This run uses the IHP SG13G2 PDK with a modified .lib file. The gates' delay, capacitance and power values were changed, so the results differ from those of the original IHP SG13G2. The other PDK files (.lef, .gds, wire RC) are unchanged.

**src/rtl/opb_reg_bank_pkg.sv**
```systemverilog
// Shared definitions for the OPB register bank: word offsets, CTRL bit
// positions and the slave handshake state encoding.
package opb_reg_bank_pkg;

   localparam logic [5:0] W_CTRL     = 6'd0;
   localparam logic [5:0] W_SNAP_CNT = 6'd1;
   localparam logic [5:0] W_CH_BASE  = 6'd2;

   localparam int CTRL_SNAP   = 0;
   localparam int CTRL_MODE   = 1;
   localparam int CTRL_UNREAD = 8;
   localparam int CTRL_OVF    = 9;

   typedef enum logic [1:0] {
      ST_IDLE = 2'd0,
      ST_ACK  = 2'd1,
      ST_HOLD = 2'd2
   } opb_state_e;

endpackage

```
**src/rtl/opb_slave_ack_fsm.sv**
```systemverilog
// Generic OPB slave handshake: address window decode, IDLE/ACK/HOLD sequencing,
// one-cycle xferAck and read data that is zero whenever no ack is driven.
module opb_slave_ack_fsm
   import opb_reg_bank_pkg::*;
#(
   parameter int                AWIDTH   = 32,
   parameter int                DWIDTH   = 32,
   parameter logic [AWIDTH-1:0] BASEADDR = '0,
   parameter logic [AWIDTH-1:0] HIGHADDR = '0
) (
   input  logic              clk,
   input  logic              rst_n,
   input  logic [AWIDTH-1:0] abus,
   input  logic              select,
   input  logic              rnw,
   input  logic [DWIDTH-1:0] rd_data,
   output logic              accept,
   output logic [5:0]        word_idx,
   output logic              xfer_ack,
   output logic [DWIDTH-1:0] dbus
);

   opb_state_e state;
   logic       hit;
   logic [7:0] offset;
   logic       unused_ofs;

   assign hit        = (abus >= BASEADDR) && (abus <= HIGHADDR);
   assign offset     = abus[7:0] - BASEADDR[7:0];
   assign word_idx   = offset[7:2];
   assign unused_ofs = ^offset[1:0];
   assign accept     = (state == ST_IDLE) && select && hit;

   // Read data is latched on the accept edge so a later capture cannot disturb it.
   always_ff @(posedge clk) begin
      if (!rst_n) begin
         state    <= ST_IDLE;
         xfer_ack <= 1'b0;
         dbus     <= '0;
      end else begin
         case (state)
            ST_IDLE: if (accept) begin
               state    <= ST_ACK;
               xfer_ack <= 1'b1;
               dbus     <= rnw ? rd_data : '0;
            end
            ST_ACK: begin
               state    <= ST_HOLD;
               xfer_ack <= 1'b0;
               dbus     <= '0;
            end
            ST_HOLD: if (!select) state <= ST_IDLE;
            default: begin
               state    <= ST_IDLE;
               xfer_ack <= 1'b0;
               dbus     <= '0;
            end
         endcase
      end
   end

endmodule

```
**src/rtl/opb_register_bank_simulink2ppc.sv**
```systemverilog
// N_REGS fabric words exposed to the PowerPC over OPB, readable live or from
// an atomically captured shadow copy, with capture count and overflow status.
module opb_register_bank_simulink2ppc
   import opb_reg_bank_pkg::*;
#(
   parameter logic [31:0] C_BASEADDR   = 32'h01080000,
   parameter logic [31:0] C_HIGHADDR   = 32'h010800FF,
   parameter int          C_OPB_AWIDTH = 32,
   parameter int          C_OPB_DWIDTH = 32,
   parameter              C_FAMILY     = "virtex5",
   parameter int          N_REGS       = 4
) (
   input  logic                           OPB_Clk,
   input  logic                           OPB_Rst,
   input  logic [0:C_OPB_AWIDTH-1]        OPB_ABus,
   input  logic [0:3]                     OPB_BE,
   input  logic [0:C_OPB_DWIDTH-1]        OPB_DBus,
   input  logic                           OPB_RNW,
   input  logic                           OPB_select,
   input  logic                           OPB_seqAddr,
   output logic [0:C_OPB_DWIDTH-1]        Sl_DBus,
   output logic                           Sl_xferAck,
   output logic                           Sl_errAck,
   output logic                           Sl_retry,
   output logic                           Sl_toutSup,
   input  logic [N_REGS*C_OPB_DWIDTH-1:0] user_data_in,
   input  logic                           user_snap
);

   localparam logic [5:0] W_LAST = 6'(W_CH_BASE + N_REGS - 1);

   logic [C_OPB_AWIDTH-1:0]             addr;
   logic [C_OPB_DWIDTH-1:0]             wdata, rd_data, fsm_dbus;
   logic [N_REGS-1:0][C_OPB_DWIDTH-1:0] live_q, shadow;
   logic [C_OPB_DWIDTH-1:0]             snap_cnt;
   logic [5:0]                          word_idx;
   logic accept, xfer_ack, mode, unread, ovf;
   logic wr_ctrl, capture, rd_last, unused_in;

   assign addr      = OPB_ABus;
   assign wdata     = OPB_DBus;
   assign unused_in = ^{OPB_seqAddr, OPB_BE[0:2], wdata[C_OPB_DWIDTH-1:2]};

   opb_slave_ack_fsm #(
      .AWIDTH   (C_OPB_AWIDTH),
      .DWIDTH   (C_OPB_DWIDTH),
      .BASEADDR (C_BASEADDR),
      .HIGHADDR (C_HIGHADDR)
   ) u_fsm (
      .clk      (OPB_Clk),
      .rst_n    (OPB_Rst),
      .abus     (addr),
      .select   (OPB_select),
      .rnw      (OPB_RNW),
      .rd_data  (rd_data),
      .accept   (accept),
      .word_idx (word_idx),
      .xfer_ack (xfer_ack),
      .dbus     (fsm_dbus)
   );

   assign Sl_DBus    = fsm_dbus;
   assign Sl_xferAck = xfer_ack;
   assign Sl_errAck  = 1'b0;
   assign Sl_retry   = 1'b0;
   assign Sl_toutSup = 1'b0;

   // Only the LSB byte lane carries CTRL's writable bits.
   assign wr_ctrl = accept && !OPB_RNW && (word_idx == W_CTRL) && OPB_BE[3];
   assign capture = user_snap || (wr_ctrl && wdata[CTRL_SNAP]);
   assign rd_last = accept && OPB_RNW && (word_idx == W_LAST);

   always_comb begin
      rd_data = '0;
      if (word_idx == W_CTRL) begin
         rd_data[CTRL_MODE]   = mode;
         rd_data[CTRL_UNREAD] = unread;
         rd_data[CTRL_OVF]    = ovf;
      end else if (word_idx == W_SNAP_CNT) begin
         rd_data = snap_cnt;
      end else begin
         for (int i = 0; i < N_REGS; i++)
            if (word_idx == 6'(W_CH_BASE + i))
               rd_data = mode ? shadow[i] : live_q[i];
      end
   end

   always_ff @(posedge OPB_Clk) begin
      if (!OPB_Rst) begin
         live_q   <= '0;
         shadow   <= '0;
         snap_cnt <= '0;
         mode     <= 1'b0;
         unread   <= 1'b0;
         ovf      <= 1'b0;
      end else begin
         live_q <= user_data_in;
         if (wr_ctrl) mode <= wdata[CTRL_MODE];
         // A capture beats a coincident last-channel read so no data goes unseen.
         if (capture) begin
            shadow   <= user_data_in;
            snap_cnt <= snap_cnt + 1'b1;
            unread   <= 1'b1;
            if (unread) ovf <= 1'b1;
         end else if (rd_last) begin
            unread <= 1'b0;
         end
      end
   end

endmodule

```
**config.mk**
```make
export PLATFORM = ihp-sg13g2
export DESIGN_NAME = opb_register_bank_simulink2ppc
export DESIGN_NICKNAME = d
export VERILOG_FILES = /design/src/rtl/opb_reg_bank_pkg.sv /design/src/rtl/opb_slave_ack_fsm.sv /design/src/rtl/opb_register_bank_simulink2ppc.sv
export SDC_FILE = /design/constraint.sdc
export NUM_CORES = 1
export LEC_CHECK = 0
export BUFFER_PORTS_ARGS = -buffer_cell sg13g2_buf_2
export CORE_UTILIZATION = 30
export CTS_CLUSTER_DIAMETER = 50
export CTS_CLUSTER_SIZE = 8
export DETAILED_ROUTE_END_ITERATION = 10
export LIB_FILES = /design/modified/sg13g2_stdcell_typ_1p20V_25C.lib
export PLACE_DENSITY_LB_ADDON = 0.3
export SETUP_SLACK_MARGIN = 0.3
export SYNTH_ARGS = -nofsm -noshare
export SYNTH_HDL_FRONTEND = slang
export SYNTH_HIERARCHICAL = 1
export SYNTH_SLANG_ARGS = --single-unit
```
**constraint.sdc**
```tcl
create_clock -name OPB_Clk -period 3.3 [get_ports OPB_Clk]
set_input_delay 0.99 -clock OPB_Clk [delete_from_list [all_inputs] [get_ports OPB_Clk]]
set_output_delay 0.99 -clock OPB_Clk [all_outputs]
set_load 0.01 [all_outputs]
```
**ihp-sg13g2_excerpts/config.mk**
```make
# Excerpt of ihp-sg13g2/config.mk
# The design's config.mk overrides what is set with ?=.
export DONT_USE_CELLS += \
sg13g2_lgcp_1 \
sg13g2_sighold \
sg13g2_slgcp_1 \
sg13g2_dfrbp_2
export IO_PLACER_V ?= Metal2
export IO_PLACER_H ?= Metal3
export CORE_MARGIN ?= 17.5
export PLACE_DENSITY ?= 0.65
export MIN_ROUTING_LAYER    ?= Metal2
export MAX_ROUTING_LAYER    ?= Metal5
```
**ihp-sg13g2_excerpts/tech.lef**
```lef
# Excerpt of ihp-sg13g2/lef/sg13g2_tech.lef
LAYER Metal1
  TYPE ROUTING ;
  DIRECTION HORIZONTAL ;
  PITCH 0.42 ;
  WIDTH 0.16 ;
END Metal1
LAYER Metal2
  TYPE ROUTING ;
  DIRECTION VERTICAL ;
  PITCH 0.48 ;
  WIDTH 0.20 ;
END Metal2
LAYER Metal3
  TYPE ROUTING ;
  DIRECTION HORIZONTAL ;
  PITCH 0.42 ;
  WIDTH 0.20 ;
END Metal3
LAYER Metal4
  TYPE ROUTING ;
  DIRECTION VERTICAL ;
  PITCH 0.48 ;
  WIDTH 0.20 ;
END Metal4
LAYER Metal5
  TYPE ROUTING ;
  DIRECTION HORIZONTAL ;
  PITCH 0.42 ;
  WIDTH 0.20 ;
END Metal5
# Excerpt of ihp-sg13g2/lef/sg13g2_stdcell.lef
SITE CoreSite
  CLASS CORE ;
  SIZE 0.48 BY 3.78 ;
END CoreSite
```
**ihp-sg13g2_excerpts/setRC.tcl**
```tcl
# Excerpt of ihp-sg13g2/setRC.tcl
# kohm/um and pF/um, for estimates until the routed wires are extracted.
set_layer_rc -layer Metal2 -resistance 2.53519E-03 -capacitance 1.69121E-04
set_layer_rc -layer Metal3 -resistance 1.54329E-03 -capacitance 1.82832E-04
set_layer_rc -layer Metal4 -resistance 6.31424E-04 -capacitance 1.66454E-04
set_layer_rc -layer Metal5 -resistance 6.84051E-04 -capacitance 8.57431E-05
set_wire_rc -signal -resistance 2.07259E-03 -capacitance 1.73072E-04
set_wire_rc -clock -resistance 2.48603E-03 -capacitance 1.44812E-04
```
**ihp-sg13g2_excerpts/modified/cells.lib**
```liberty
/* modified .lib: these are not the original PDK's values */
/* An excerpt, not the whole library; the values are the modified ones that the flow read. It holds,
   for a selection of cell families, the type with the most total area after synthesis of the first
   run. It also covers part of the worst setup path after synthesis of the first run. Delay tables
   are given for some arcs of that path, cut to the rows and columns near its slews and loads. The
   other tables are samples, cut to their first index points. Everything else is left out. */
/* /design/modified/sg13g2_stdcell_typ_1p20V_25C.lib (modified) */
library (sg13g2_stdcell_typ_1p20V_25C) {
  delay_model : table_lookup;
  capacitive_load_unit (1,pf);
  leakage_power_unit : "1pW";
  time_unit : "1ns";
  voltage_unit : "1V";
  input_threshold_pct_fall : 50;
  input_threshold_pct_rise : 50;
  nom_voltage : 1.2;
  output_threshold_pct_fall : 50;
  output_threshold_pct_rise : 50;
  slew_lower_threshold_pct_fall : 20;
  slew_lower_threshold_pct_rise : 20;
  slew_upper_threshold_pct_fall : 80;
  slew_upper_threshold_pct_rise : 80;
  power_lut_template (POWER_7x7ds1) {
    variable_1 : input_transition_time;
    variable_2 : total_output_net_capacitance;
  }
  lu_table_template (TIMING_DELAY_7x7ds1) {
    variable_1 : input_net_transition;
    variable_2 : total_output_net_capacitance;
  }
  power_lut_template (passive_POWER_7x1ds1) {
    variable_1 : input_transition_time;
  }
  cell (sg13g2_a21oi_1) {
    area : 9.072;
    cell_leakage_power : 120.201;
    pin (Y) {
      direction : "output";
      function : "!((A1*A2)+B1)";
      timing () {
        related_pin : "A2";
        timing_sense : negative_unate;
        timing_type : combinational;
        cell_rise (TIMING_DELAY_7x7ds1) {
          index_1 ("0.0186, 0.0966");
          index_2 ("0.001, 0.0234");
          values ( \
            "0.0296706, 0.100684", \
            "0.0448872, 0.118604" \
          );
        }
      }
      internal_power () {
        related_pin : "B1";
        rise_power (POWER_7x7ds1) {
          index_1 ("0.0186, 0.0966");
          index_2 ("0.001, 0.0234, 0.039");
          values ( \
            "0.00220478, 0.00264468, 0.0026041", \
            "0.00214634, 0.00240001, 0.00244723" \
          );
        }
      }
    }
    pin (A1) {
      direction : "input";
      capacitance : 0.00322489;
    }
    pin (A2) {
      direction : "input";
      capacitance : 0.00326295;
    }
    pin (B1) {
      direction : "input";
      capacitance : 0.00307977;
    }
  }
  cell (sg13g2_and2_1) {
    area : 9.072;
    cell_leakage_power : 200.911;
    pin (X) {
      direction : "output";
      function : "(A*B)";
      timing () {
        related_pin : "A";
        timing_sense : positive_unate;
        timing_type : combinational;
        cell_rise (TIMING_DELAY_7x7ds1) {
          index_1 ("0.0186, 0.0966, 0.174");
          index_2 ("0.001, 0.0234");
          values ( \
            "0.0371266, 0.0756459", \
            "0.0551528, 0.0942172", \
            "0.0669822, 0.106509" \
          );
        }
      }
      internal_power () {
        related_pin : "B";
        rise_power (POWER_7x7ds1) {
          index_1 ("0.0186, 0.0966, 0.174");
          index_2 ("0.001, 0.0234, 0.039");
          values ( \
            "0.0061981, 0.00651733, 0.00651919", \
            "0.00600255, 0.00628832, 0.00636473", \
            "0.00596693, 0.00620514, 0.00623271" \
          );
        }
      }
    }
    pin (A) {
      direction : "input";
      capacitance : 0.00188149;
    }
    pin (B) {
      direction : "input";
      capacitance : 0.00187673;
    }
  }
  cell (sg13g2_buf_1) {
    area : 7.2576;
    cell_leakage_power : 89.3568;
    pin (X) {
      direction : "output";
      function : "A";
    }
    pin (A) {
      direction : "input";
      capacitance : 0.00217285;
    }
  }
  cell (sg13g2_buf_4) {
    area : 14.5152;
    pin (X) {
      direction : "output";
      function : "A";
      timing () {
        related_pin : "A";
        timing_sense : positive_unate;
        timing_type : combinational;
        cell_fall (TIMING_DELAY_7x7ds1) {
          index_1 ("0.0186, 0.0966");
          index_2 ("0.001, 0.0936");
          values ( \
            "0.0549512, 0.111448", \
            "0.0878637, 0.145248" \
          );
        }
      }
    }
    pin (A) {
      direction : "input";
      capacitance : 0.00355406;
    }
  }
  cell (sg13g2_dfrbpq_1) {
    area : 48.9888;
    cell_leakage_power : 515.621;
    pin (Q) {
      direction : "output";
      function : "IQ";
      timing () {
        related_pin : "CLK";
        timing_sense : non_unate;
        timing_type : rising_edge;
        cell_rise (TIMING_DELAY_7x7ds1) {
          index_1 ("0.0186, 0.0966, 0.174");
          index_2 ("0.001, 0.0234, 0.039");
          values ( \
            "0.0812822, 0.115209, 0.137733", \
            "0.100819, 0.135045, 0.15763", \
            "0.114167, 0.14833, 0.170909" \
          );
        }
      }
    }
    pin (CLK) {
      direction : "input";
      capacitance : 0.00199417;
      internal_power () {
        rise_power (passive_POWER_7x1ds1) {
          index_1 ("0.0186, 0.0966, 0.174");
          values ( \
            "0.0157969, 0.0152445, 0.0152823" \
          );
        }
      }
    }
    pin (D) {
      direction : "input";
      capacitance : 0.00102213;
    }
    pin (RESET_B) {
      direction : "input";
      capacitance : 0.0036624;
    }
    ff (IQ,IQN) {
      clear : "RESET_B'";
      clocked_on : "CLK";
      next_state : "D";
    }
  }
  cell (sg13g2_inv_1) {
    area : 5.4432;
    cell_leakage_power : 60.4831;
    pin (Y) {
      direction : "output";
      function : "!(A)";
      timing () {
        related_pin : "A";
        timing_sense : negative_unate;
        timing_type : combinational;
        cell_rise (TIMING_DELAY_7x7ds1) {
          index_1 ("0.0186, 0.0966");
          index_2 ("0.001, 0.0234");
          values ( \
            "0.0193308, 0.0798031", \
            "0.0374434, 0.119736" \
          );
        }
      }
    }
    pin (A) {
      direction : "input";
      capacitance : 0.00272408;
    }
  }
  cell (sg13g2_mux2_1) {
    area : 18.144;
    cell_leakage_power : 335.021;
    pin (X) {
      direction : "output";
      function : "(!S*A0)+(S*A1)";
      timing () {
        related_pin : "A0";
        timing_sense : positive_unate;
        timing_type : combinational;
        cell_rise (TIMING_DELAY_7x7ds1) {
          index_1 ("0.0186, 0.0966, 0.174");
          index_2 ("0.001, 0.0234");
          values ( \
            "0.068431, 0.1296", \
            "0.0991918, 0.160649", \
            "0.120124, 0.182355" \
          );
        }
      }
    }
    pin (A0) {
      direction : "input";
      capacitance : 0.00211322;
    }
    pin (A1) {
      direction : "input";
      capacitance : 0.0021923;
    }
    pin (S) {
      direction : "input";
      capacitance : 0.00383824;
    }
  }
  cell (sg13g2_nand2b_1) {
    area : 9.072;
    cell_leakage_power : 111.898;
    pin (Y) {
      direction : "output";
      function : "!(!A_N*B)";
    }
    pin (A_N) {
      direction : "input";
      capacitance : 0.00190585;
    }
    pin (B) {
      direction : "input";
      capacitance : 0.00257156;
    }
  }
  cell (sg13g2_nand4_1) {
    area : 10.8864;
    pin (Y) {
      direction : "output";
      function : "!(A*B*C*D)";
      timing () {
        related_pin : "C";
        timing_sense : negative_unate;
        timing_type : combinational;
        cell_fall (TIMING_DELAY_7x7ds1) {
          index_1 ("0.0186, 0.0966, 0.174");
          index_2 ("0.001, 0.0234");
          values ( \
            "0.0435543, 0.141413", \
            "0.057662, 0.157906", \
            "0.0675197, 0.172244" \
          );
        }
      }
    }
    pin (A) {
      direction : "input";
      capacitance : 0.00244038;
    }
    pin (B) {
      direction : "input";
      capacitance : 0.00255879;
    }
    pin (C) {
      direction : "input";
      capacitance : 0.00257471;
    }
    pin (D) {
      direction : "input";
      capacitance : 0.00254944;
    }
  }
  cell (sg13g2_nor2_1) {
    area : 7.2576;
    cell_leakage_power : 79.6066;
    pin (Y) {
      direction : "output";
      function : "!(A+B)";
    }
    pin (A) {
      direction : "input";
      capacitance : 0.00288865;
    }
    pin (B) {
      direction : "input";
      capacitance : 0.00277311;
    }
  }
  cell (sg13g2_nor4_2) {
    area : 21.7728;
    pin (Y) {
      direction : "output";
      function : "!(A+B+C+D)";
      timing () {
        related_pin : "D";
        timing_sense : negative_unate;
        timing_type : combinational;
        cell_rise (TIMING_DELAY_7x7ds1) {
          index_1 ("0.0186, 0.0966, 0.174");
          index_2 ("0.001, 0.0468");
          values ( \
            "0.0460768, 0.251536", \
            "0.0640375, 0.270493", \
            "0.0772634, 0.290699" \
          );
        }
      }
    }
    pin (A) {
      direction : "input";
      capacitance : 0.00547094;
    }
    pin (B) {
      direction : "input";
      capacitance : 0.0054313;
    }
    pin (C) {
      direction : "input";
      capacitance : 0.00538846;
    }
    pin (D) {
      direction : "input";
      capacitance : 0.00525727;
    }
  }
  cell (sg13g2_o21ai_1) {
    area : 9.072;
    cell_leakage_power : 155.767;
    pin (Y) {
      direction : "output";
      function : "!((A1+A2)*B1)";
      timing () {
        related_pin : "A2";
        timing_sense : negative_unate;
        timing_type : combinational;
        cell_fall (TIMING_DELAY_7x7ds1) {
          index_1 ("0.0966, 0.174, 0.3294");
          index_2 ("0.001, 0.0234, 0.039");
          values ( \
            "0.0525551, 0.141742, 0.196356", \
            "0.0632279, 0.166028, 0.22323", \
            "0.0758535, 0.205136, 0.269225" \
          );
        }
      }
    }
    pin (A1) {
      direction : "input";
      capacitance : 0.00323669;
    }
    pin (A2) {
      direction : "input";
      capacitance : 0.00320698;
    }
    pin (B1) {
      direction : "input";
      capacitance : 0.00308124;
    }
  }
  cell (sg13g2_or3_1) {
    area : 12.7008;
    cell_leakage_power : 169.473;
    pin (X) {
      direction : "output";
      function : "(A+B+C)";
      timing () {
        related_pin : "C";
        timing_sense : positive_unate;
        timing_type : combinational;
        cell_fall (TIMING_DELAY_7x7ds1) {
          index_1 ("0.0186, 0.0966, 0.174");
          index_2 ("0.001, 0.0234");
          values ( \
            "0.0979968, 0.163003", \
            "0.122935, 0.188508", \
            "0.142998, 0.209707" \
          );
        }
      }
    }
    pin (A) {
      direction : "input";
      capacitance : 0.00228292;
    }
    pin (B) {
      direction : "input";
      capacitance : 0.00222431;
    }
    pin (C) {
      direction : "input";
      capacitance : 0.00211471;
    }
  }
  cell (sg13g2_tiehi) {
    area : 7.2576;
    cell_leakage_power : 48.7755;
    pin (L_HI) {
      direction : "output";
      function : "1";
    }
  }
  cell (sg13g2_xnor2_1) {
    area : 14.5152;
    cell_leakage_power : 245.406;
    pin (Y) {
      direction : "output";
      function : "!(A^B)";
      timing () {
        related_pin : "A";
        timing_sense : non_unate;
        timing_type : combinational;
        cell_rise (TIMING_DELAY_7x7ds1) {
          index_1 ("0.0186, 0.0966, 0.174");
          index_2 ("0.001, 0.0234");
          values ( \
            "0.0478686, 0.164045", \
            "0.0721053, 0.192353", \
            "0.0871615, 0.216803" \
          );
        }
      }
    }
    pin (A) {
      direction : "input";
      capacitance : 0.00500339;
    }
    pin (B) {
      direction : "input";
      capacitance : 0.0045286;
    }
  }
}
```
# results with the modified .lib
======== The excerpt's cells in the synthesized netlist of the first run ========
instances and area
  library cell                   number  area (um^2)
  dfrbpq_1                       326     15,970.3
  and2_1                         204     1,850.7
  a21oi_1                        158     1,433.4
  nand2b_1                       134     1,215.6
  mux2_1                         39      707.6
  buf_1                          86      624.2
  o21ai_1                        46      417.3
  or3_1                          16      203.2
  nor2_1                         25      181.4
  inv_1                          23      125.2
  nand4_1                        11      119.8
  buf_4                          7       101.6
  nor4_2                         4       87.1
  xnor2_1                        5       72.6
  tiehi                          2       14.5
  types not in the excerpt (20)  429     4,769.2
  all cells                      1,515   27,893.8

======== Slew, load and delay along the worst setup path after synthesis of the first run ========
No wires, ideal clock.
start of the path
  kind .................................... input-to-reg
  input arrival ........................... 0.9900 ns
arc by arc
  library cell  arc      edges         slew at the input (ns)  fanout  output load (pF)  cell delay (ns)
  or4_1         A to X   fall to fall  0.0000                  1       0.0051            0.1705
  nor4_2        D to Y   fall to rise  0.0424                  1       0.0027            0.0590
  nand4_1       C to Y   rise to fall  0.0643                  1       0.0034            0.0625
  buf_4         A to X   fall to fall  0.0442                  8       0.0673            0.1064
  buf_16        A to X   fall to fall  0.0572                  10      0.0351            0.0770
  inv_1         A to Y   fall to rise  0.0210                  2       0.0045            0.0294
  nand3b_1      B to Y   rise to fall  0.0253                  3       0.0102            0.0629
  nor4_2        C to Y   fall to rise  0.0604                  6       0.0198            0.1609
  o21ai_1       A2 to Y  rise to fall  0.1676                  1       0.0034            0.0732
  buf_4         A to X   fall to fall  0.0415                  7       0.0286            0.0815
  buf_16        A to X   fall to fall  0.0326                  10      0.0284            0.0657
  or3_1         C to X   fall to fall  0.0192                  1       0.0032            0.1046
  a21oi_1       A2 to Y  fall to rise  0.0304                  1       0.0010            0.0320
end of the path
  arrival ................................. 2.0758 ns
  data required time ...................... 3.2388 ns
  setup slack ............................. 1.1631 ns

# results with the modified .lib
==> metrics, run 1 <==
setup TNS 0 ns; largest stage delay on the critical path around 0.28 ns; failing checks fanout limit; crit-path cells buf_2, or4_1, nor4_2, nand4_1, inv_1, nand3b_1, nor3_1, a21oi_1, buf_4, buf_1, buf_1, buf_1, nand2b_1, a21oi_1; wl on Metal2 ~34 mm; num rows 80; Post-CTS Setup Inserts 0; root buffer cell buf_16; critical path class primary input to flip-flop; Synth Warn # 4; sequential fraction of the synthesis area between 50% and 60%; Slew Limit Headroom 81.9%; Post-route DRC 0; Ant. Diodes 0; Multi-input gate area 10500 µm²; routed wl Metal3 31.2 mm; post-CTS sizing 0; Num Clock Sinks ~330; design area between 30000 and 40000 µm²; RSZ-0062 raised after global routing false; starting density of the core a little under a third; Metal4 wire length around 1.1 mm; critical path's slowest cell nand4_1; GRT Util Overall approximately 7.5%; Cell Pwr Density roughly 390 nW/µm²; Gate Count Post-Synth roughly 1500; Die X between 300 and 400 µm; Hold-fix buffers, CTS 0; final worst-path setup slack around 0.75 ns; max_cap viols 0; Cell Area, Synth between 20000 and 30000 µm²; HPWL after detailed placement 53.8 mm; Leak about 3200 nW; HP Class flip-flop to flip-flop; CP Capture Type flip-flop; fin. max-slew vios 0; insertion delay to the later sink of the worst-skew pair roughly 0.27 ns; Hold Slack 0.144 ns; Final period util 77.4%; Hold Fails Final Rpt 0; Top Metal Used Metal5; TritonCTS clock tree built; WL/cell about 30 µm; CTS Buf Count 76; peak supply drop ~14000 µV; CP most frequent cell buf_1; max-fanout violation count 1; setup violators final 0; TritonRoute pass-1 iters 5; clk buf depth 3; Required @ worst endpoint approximately 3.5 ns; H-Tree Depth 4; dpl cell area roughly 32000 µm²; Slew @ Worst Pin between 0.4 and 0.5 ns; DR iter-0 viols 495; Reg2Reg Depth 13; share of cells above drive strength 1 around 15%; critical path peak fanout 8; initial antenna violation count 0; hold path depth 2; first-pass GRT wire length between 90 and 100 mm; Layout fillers 5684; CP arrival roughly 2.8 ns; largest net degree at the start of global routing 17; register area roughly 16000 µm²; average size of a mapped cell 18.4 µm²; PortBufs ~200; aggregate routed wire length between 60 and 70 mm; antenna viol nets, final 0; area grow syn2layout 29.4%; global route overflow 0; vias in the first global route 12800; outcome complete, but fails checks; via count about 12000; core area ~92000 µm²; Die H around 340 µm; vias per cell about 5.5; Synth cell types 35; clock-pin transition on the worst setup and hold timing paths roughly 0.020 ns; Final Skew approximately 0.011 ns; final RePlAce weighted congestion 0.525; fmax 0.392 GHz; Die Footprint between 100000 and 150000 µm²; tapcells inserted 0; nets ~2300; Critical Path Start Type primary input; number of placed I/O pins around 240; DP Worst Slack between 0.4 and 0.5 ns; Yosys reg bits between 300 and 400; post-layout min period around 2.6 ns
[cell type report]
type                       instances  share of cell area, %
timing repair buffer             362                   8.31
clock inverter                    17                  0.422
multi-input combinational       1025                   29.1
sequential                       326                   44.2
clock buffer                     101                   11.0
inverter                          23                  0.347
tie                              329                   6.61
[layer usage]
metal / track usage (%) / vias to the layer above
Metal2: 17.6 / 5380
Metal3: 12.6 / 124
Metal1: - / 6459
Metal5: 0 / -
Metal4: 0.153 / 2
[power by group]
part	switching (W)	internal (W)	total, W
combinational	0.000217	0.000195	0.000412
sequential	0.0000395	0.00791	0.00795
clock	0.00139	0.00425	0.00564
[worst max-delay path, delay by kind of cell]
| family | cells | cell delay (ns) |
|---|---|---|
| AOI/OAI and AO/OA | 2 | 0.23 |
| buffers and inverters | 6 | 0.67 |
| and+or+nand+nor | 6 | 0.85 |
[synthesized netlist by cell type, drive strengths merged]
| master | count | share of area, % |
|---|---|---|
| a22oi | 70 | 2.7 |
| nand3b | 7 | 0.32 |
| o21ai | 46 | 1.5 |
| inv | 23 | 0.45 |
| a221oi | 52 | 2.7 |
| a21oi | 158 | 5.1 |
| xor2 | 2 | 0.10 |
| mux4 | 11 | 1.5 |
| dfrbpq | 326 | 57 |
| nor3 | 16 | 0.55 |
| tielo | 1 | 0.026 |
| nand2 | 146 | 3.8 |
| buf | 138 | 4.6 |
| nand2b | 134 | 4.4 |
| nand3 | 10 | 0.33 |
| mux2 | 44 | 2.9 |
| nand4 | 11 | 0.43 |
| xnor2 | 5 | 0.26 |
| nor4 | 13 | 0.66 |
| or2 | 5 | 0.16 |
| and2 | 204 | 6.6 |
| nor2 | 25 | 0.65 |
| nor2b | 9 | 0.29 |
| or4 | 5 | 0.26 |
| tiehi | 2 | 0.052 |
| and3 | 4 | 0.18 |
| a21o | 32 | 1.5 |
| or3 | 16 | 0.73 |
[state kept, by name (all words and copies together) (netlist names)]
name / cells
live_q: 128
mode: 1
snap_cnt: 32
ovf: 1
u_fsm/dbus: 32
u_fsm/xfer_ack: 1
unread: 1
shadow: 128
u_fsm/state: 2
[stage by stage]
stage / total power (W) / cells / util (%)
finish: 0.0140 / 2183 / 39.2
global route: 0.0143 / 2183 / 39.2
CTS: 0.0140 / 2183 / 39.2
detailed placement: 0.00841 / 2065 / 34.8
global placement: 0.00840 / 2065 / 34.8
floorplan: 0.00823 / 1841 / -
[layout by cell type (no fill, tap or decap), types with 11 or more instances in the layout]
cell type and n:
o21ai_1 46, buf_1 167, nand4_1 11, nor3_1 15
tiehi 326, nor2_1 25, buf_2 201, mux4_1 11
nand2b_1 134, buf_16 81, nand2_1 146, a21oi_1 158
and2_1 204, inv_1 23, a22oi_1 70, a21o_1 32
mux2_1 39, or3_1 16, dfrbpq_1 326, a221oi_1 52
[final timing paths]
kind,startpoint,end,slack (ns)
hold / removal,shadow[19]$_SDFFE_PN0P_,shadow[19]$_SDFFE_PN0P_,0.14
setup reg to reg,u_fsm/state[1]$_SDFFE_PN0P_,shadow[50]$_SDFFE_PN0P_,1.41
setup / recovery,OPB_ABus[22],shadow[50]$_SDFFE_PN0P_,0.75
hold reg to reg,shadow[19]$_SDFFE_PN0P_,shadow[19]$_SDFFE_PN0P_,0.14
[cell families (layout without fill, tap and decap cells)]
family	count (synthesis)	after routing	synth area share [%]
AO/OA/AOI/OAI	358	358	13.5
buffers and inverters	161	503	5.03
flip-flops	326	326	57.3
AND/OR/NAND/NOR	605	605	19.4
multiplexers	55	55	4.40
XOR/XNOR	7	7	0.364
other	3	329	0.0781
(Power assumes the default switching activity.)
==> inputs of run 2 (changes only) <==
==> constraint.sdc (replaced) <==
create_clock -name OPB_Clk -period 2.1 [get_ports OPB_Clk]
set_input_delay 0.63 -clock OPB_Clk [delete_from_list [all_inputs] [get_ports OPB_Clk]]
set_output_delay 0.63 -clock OPB_Clk [all_outputs]
set_load 0.01 [all_outputs]
# results with the modified .lib
==> metrics, run 2 (synthesis gave the netlist of run 1 again) <==
Hold-fix buffers, CTS 0 (unchanged); Metal4 wire length 1.54 mm (+42%); wl on Metal2 34.1 mm (+0.19%); global route overflow 0 (unchanged); via count 12200 (+2.2%); Ant. Diodes 0 (unchanged); CP arrival 1.90 ns (-0.85 ns); HP Class flip-flop to flip-flop; TritonCTS clock tree built; CP Capture Type flip-flop; antenna viol nets, final 0 (unchanged); peak supply drop 10600 µV (-26%); starting density of the core 30.3% (unchanged); setup TNS 0 ns (unchanged); TritonRoute pass-1 iters 5 (unchanged); tapcells inserted 0 (unchanged); largest net degree at the start of global routing 17 (unchanged); initial antenna violation count 0 (unchanged); critical path peak fanout 8 (unchanged); CTS Buf Count 75 (-1.3%); Critical Path Start Type primary input; fmax approximately 0.6 GHz; core area 92000 µm² (unchanged); Layout fillers 5752 (+1.2%); DR iter-0 viols 588 (+19%); Multi-input gate area 10500 µm² (about the same); vias in the first global route 12900 (+0.86%); DP Worst Slack 0.100 ns (-0.342 ns); biggest regs live_q (128), shadow (128); Slew Limit Headroom 85.7% (+3.8 points); root buffer cell buf_16; Required @ worst endpoint 2.31 ns (-1.19 ns); post-layout min period around 1.7 ns; most frequent cells in the layout 326 x dfrbpq_1, 326 x tiehi, 212 x buf_2, 204 x and2_1, 179 x buf_1; R2R setup slack 0.72 ns (-0.69 ns); max_cap viols 0 (unchanged); Slew @ Worst Pin 0.358 ns (-0.0949 ns); Die H 340 µm (unchanged); Die Footprint 116000 µm² (unchanged); num rows 80 (unchanged); vias per cell 5.54 (+1.0%); failing checks fanout limit; Num Clock Sinks 326 (unchanged); clk buf depth 3 (unchanged); max-fanout violation count 1 (unchanged); dpl cell area 32300 µm² (+0.95%); RSZ-0062 raised after global routing false; insertion delay to the later sink of the worst-skew pair 0.28 ns (about the same); final worst-path setup slack 0.408 ns (-0.338 ns); Hold Fails Final Rpt 0 (unchanged); critical path class primary input to flip-flop; first-pass GRT wire length 97.9 mm (+0.20%); fin. max-slew vios 0 (unchanged); share of cells above drive strength 1 15.3% (+0.50 points); setup violators final 0 (unchanged); GRT Util Overall 7.56% (+0.075 points); Final period util 80.6%; Top Metal Used Metal4; H-Tree Depth 4 (unchanged); routed wl Metal3 31.2 mm (about the same); final RePlAce weighted congestion 0.527 (+0.34%); clock-pin transition on the worst setup and hold timing paths 0.02 ns (about the same); design area 36400 µm² (+0.77%); number of placed I/O pins 238 (unchanged); WL/cell 30.2 µm (-0.44%); nets 2369 (+1.0%); HPWL after detailed placement 53.9 mm (+0.28%); outcome complete, but fails checks; PortBufs 198 (unchanged); Post-route DRC 0 (unchanged); Die X 340 µm (unchanged); area grow syn2layout 30.4%; register area 16000 µm² (unchanged); Final Skew 0.0131 ns (+0.00254 ns); Leak 3160 nW (-0.76%); Cell Pwr Density 603 nW/µm² (+56%); aggregate routed wire length 66.8 mm (+0.75%)
[run 2: per-layer routing]
metal   up-vias  track usage (%)
Metal1     6521                -
Metal2     5503             17.9
Metal3      208             12.7
Metal4        0            0.121
Metal5        -                0
[run 2: worst paths after layout]
| check | start | end | depth (start not counted) |
|---|---|---|---|
| worst max-delay path | OPB_ABus[22] | snap_cnt[14]$_SDFFE_PN0P_ | 11 |
| worst min-delay path | shadow[73]$_SDFFE_PN0P_ | shadow[73]$_SDFFE_PN0P_ | 2 |
| worst max register to register | u_fsm/state[0]$_SDFFE_PN0P_ | snap_cnt[14]$_SDFFE_PN0P_ | 10 |
| worst min register to register | shadow[73]$_SDFFE_PN0P_ | shadow[73]$_SDFFE_PN0P_ | 2 |
[run 2: stage by stage]
| step | std cells | utilization [%] | hold WS, ns | total power [W] |
|---|---|---|---|---|
| 2_1_floorplan | 1841 | - | 0.134 | 0.0129 |
| 3_3_place_gp | 2090 | 35.1 | 0.138 | 0.0132 |
| 3_5_place_dp | 2090 | 35.1 | 0.141 | 0.0132 |
| 4_1_cts | 2209 | 39.5 | 0.143 | 0.0220 |
| 5_1_grt | 2209 | 39.5 | 0.149 | 0.0224 |
| 6_report | 2209 | 39.5 | 0.143 | 0.0220 |
[run 2: cell type report]
type	instances	share of cell area, %
flip-flops and latches	326	43.9
clock buffers	108	11.0
multi-input cells	1025	28.9
clock inverters	11	0.269
repair buffers	387	9.08
inverters	23	0.344
tie cells	329	6.56
[run 2: critical path: stages]
cell	delay, ns
buf_2	0.05
or4_1	0.18
nor4_2	0.08
nand4_1	0.14
inv_1	0.07
nand3b_1	0.10
nor4_2	0.15
buf_1	0.12
o21ai_1	0.17
or3_1	0.17
a21oi_1	0.04
[run 2: repair_timing]
action                                  CTS  global route
resized for setup                         0             1
endpoints found under the setup margin    0            15
setup buffers                             0             0
endpoints found under the hold margin     0             0
[run 2: report_power, final]
part / switching, W / total [W] / internal [W]
logic: 0.000344 / 0.000661 / 0.000317
registers: 0.0000623 / 0.0125 / 0.0124
clock network: 0.00216 / 0.00880 / 0.00663
total: 0.00257 / 0.0220 / 0.0194
==> inputs of run 3 (changes only) <==
==> constraint.sdc (replaced) <==
create_clock -name OPB_Clk -period 1.6 [get_ports OPB_Clk]
set_input_delay 0.48 -clock OPB_Clk [delete_from_list [all_inputs] [get_ports OPB_Clk]]
set_output_delay 0.48 -clock OPB_Clk [all_outputs]
set_load 0.01 [all_outputs]
# results with the modified .lib
==> metrics, run 3 (synthesis gave the netlist of run 1 again) <==
setup violators final 0 (unchanged); setup TNS 0 ns (unchanged); vias per cell 5.45 (-1.6%); biggest regs live_q (128), shadow (128); root buffer cell buf_16; TritonCTS clock tree built; Die Footprint 116000 µm² (unchanged); num rows 80 (unchanged); share of cells above drive strength 1 20.5% (+5.1 points); DR iter-0 viols 655 (+11%); Slew Limit Headroom 89.1% (+3.4 points); Metal4 wire length 1.18 mm (-23%); Num Clock Sinks 326 (unchanged); Leak 3120 nW (-1.2%); PortBufs 198 (unchanged); Critical Path Start Type primary input; max_cap viols 0 (unchanged); Slew @ Worst Pin 0.273 ns (-0.0850 ns); Layout fillers 5477 (-4.8%); final RePlAce weighted congestion 0.530 (+0.53%); RSZ-0062 raised after global routing true; Cell Pwr Density 707 nW/µm² (+17%); design area 38500 µm² (+5.9%); peak supply drop 14800 µV (+39%); HP Class flip-flop to flip-flop; Hold-fix buffers, CTS 0 (unchanged); first-pass GRT wire length 100 mm (+2.6%); critical path class primary input to flip-flop; WL/cell 30.7 µm (+1.5%); area grow syn2layout 38.2%; Die H 340 µm (unchanged); number of placed I/O pins 238 (unchanged); global route overflow 0 (unchanged); most frequent cells in the layout 326 x dfrbpq_1, 326 x tiehi, 234 x buf_2, 204 x and2_1, 150 x a21oi_1; Hold Fails Final Rpt 0 (unchanged); insertion delay to the later sink of the worst-skew pair 0.24 ns (-0.04 ns); CP Capture Type flip-flop; Final period util 93.8%; clk buf depth 3 (unchanged); dpl cell area 33100 µm² (+2.6%); CTS Buf Count 62 (-17%); clock-pin transition on the worst setup and hold timing paths 0.02 ns (about the same); HPWL after detailed placement 55.1 mm (+2.2%); starting density of the core 30.3% (unchanged); core area 92000 µm² (unchanged); initial antenna violation count 0 (unchanged); Ant. Diodes 0 (unchanged); GRT Util Overall 7.68% (+0.12 points); routed wl Metal3 32.7 mm (+4.7%); largest net degree at the start of global routing 9 (-8); CP arrival 1.67 ns (-0.23 ns); vias in the first global route 12900 (+0.26%); via count 12200 (+0.033%); max-fanout violation count 0 (-1); H-Tree Depth 3 (-1); wl on Metal2 35.1 mm (+3.0%); post-layout min period roughly 1.5 ns; antenna viol nets, final 0 (unchanged); outcome complete, no violations; Post-route DRC 0 (unchanged); nets 2413 (+1.9%); critical path peak fanout 8 (unchanged); TritonRoute pass-1 iters 4 (-1); fin. max-slew vios 0 (unchanged); fmax about 0.67 GHz; Die X 340 µm (unchanged); aggregate routed wire length 68.9 mm (+3.2%); tapcells inserted 0 (unchanged); Final Skew 0.00903 ns (-0.00409 ns); Required @ worst endpoint 1.77 ns (-0.54 ns)
## run 3: per-stage QoR
stage               power (W)  setup slack [ns]  hold WS (ns)  std cells  utilization, %
finish                 0.0273            0.0998         0.145       2245            41.9
global placement       0.0174            -0.142         0.139       2117            36.0
floorplan              0.0170           0.00375         0.134       1841               -
global route           0.0278            0.0584         0.150       2245            41.9
CTS                    0.0273             0.187         0.145       2238            41.7
detailed placement     0.0174            -0.161         0.141       2117            36.0
## run 3: area by class of cell
class | count | area [µm²] | share of cell area (%)
Sequential cell | 326 | 16000 | 41.4
Clock inverter | 12 | 105 | 0.273
Inverter | 23 | 131 | 0.339
Tie cell | 329 | 2390 | 6.20
Timing Repair Buffer | 444 | 6080 | 15.8
Clock buffer | 86 | 3240 | 8.40
Multi-Input combinational cell | 1025 | 10600 | 27.6
## run 3: path summary, 6_finish.rpt
path | from | end | slack [ns] | cells after the start
max | OPB_ABus[22] | snap_cnt[13]$_SDFFE_PN0P_ | 0.1 | 15
min | shadow[6]$_SDFFE_PN0P_ | shadow[6]$_SDFFE_PN0P_ | 0.14 | 2
max reg2reg | u_fsm/state[0]$_SDFFE_PN0P_ | snap_cnt[13]$_SDFFE_PN0P_ | 0.27 | 14
min reg2reg | shadow[6]$_SDFFE_PN0P_ | shadow[6]$_SDFFE_PN0P_ | 0.14 | 2
## run 3: power by group
group	internal (W)	total (W)	switching (W)
logic	0.000675	0.00118	0.000504
clock network	0.00710	0.00968	0.00258
registers	0.0163	0.0164	0.0000881
## run 3: repair_timing
action                     CTS  global route
pin swaps                  133            16
resized for setup          142            15
setup buffers               23             7
setup endpoints to repair  169           184
## run 3: layer usage
layer	track usage (%)	vias up	share of wire (%)
Metal5	0	-	0
Metal4	0.0183	0	1.7
Metal3	13.1	172	47
Metal2	18.0	5452	51
Metal1	-	6612	-
## run 3: worst max-delay path, stage by stage
cell and delay [ns]:
buf_16 0.05, or4_1 0.18, nor4_2 0.07, nand4_1 0.06
buf_4 0.08, inv_4 0.02, nand3b_1 0.04, buf_4 0.08
nor4_2 0.16, buf_1 0.10, buf_1 0.06, o21ai_1 0.05
buf_4 0.09, or3_1 0.11, a21oi_1 0.03
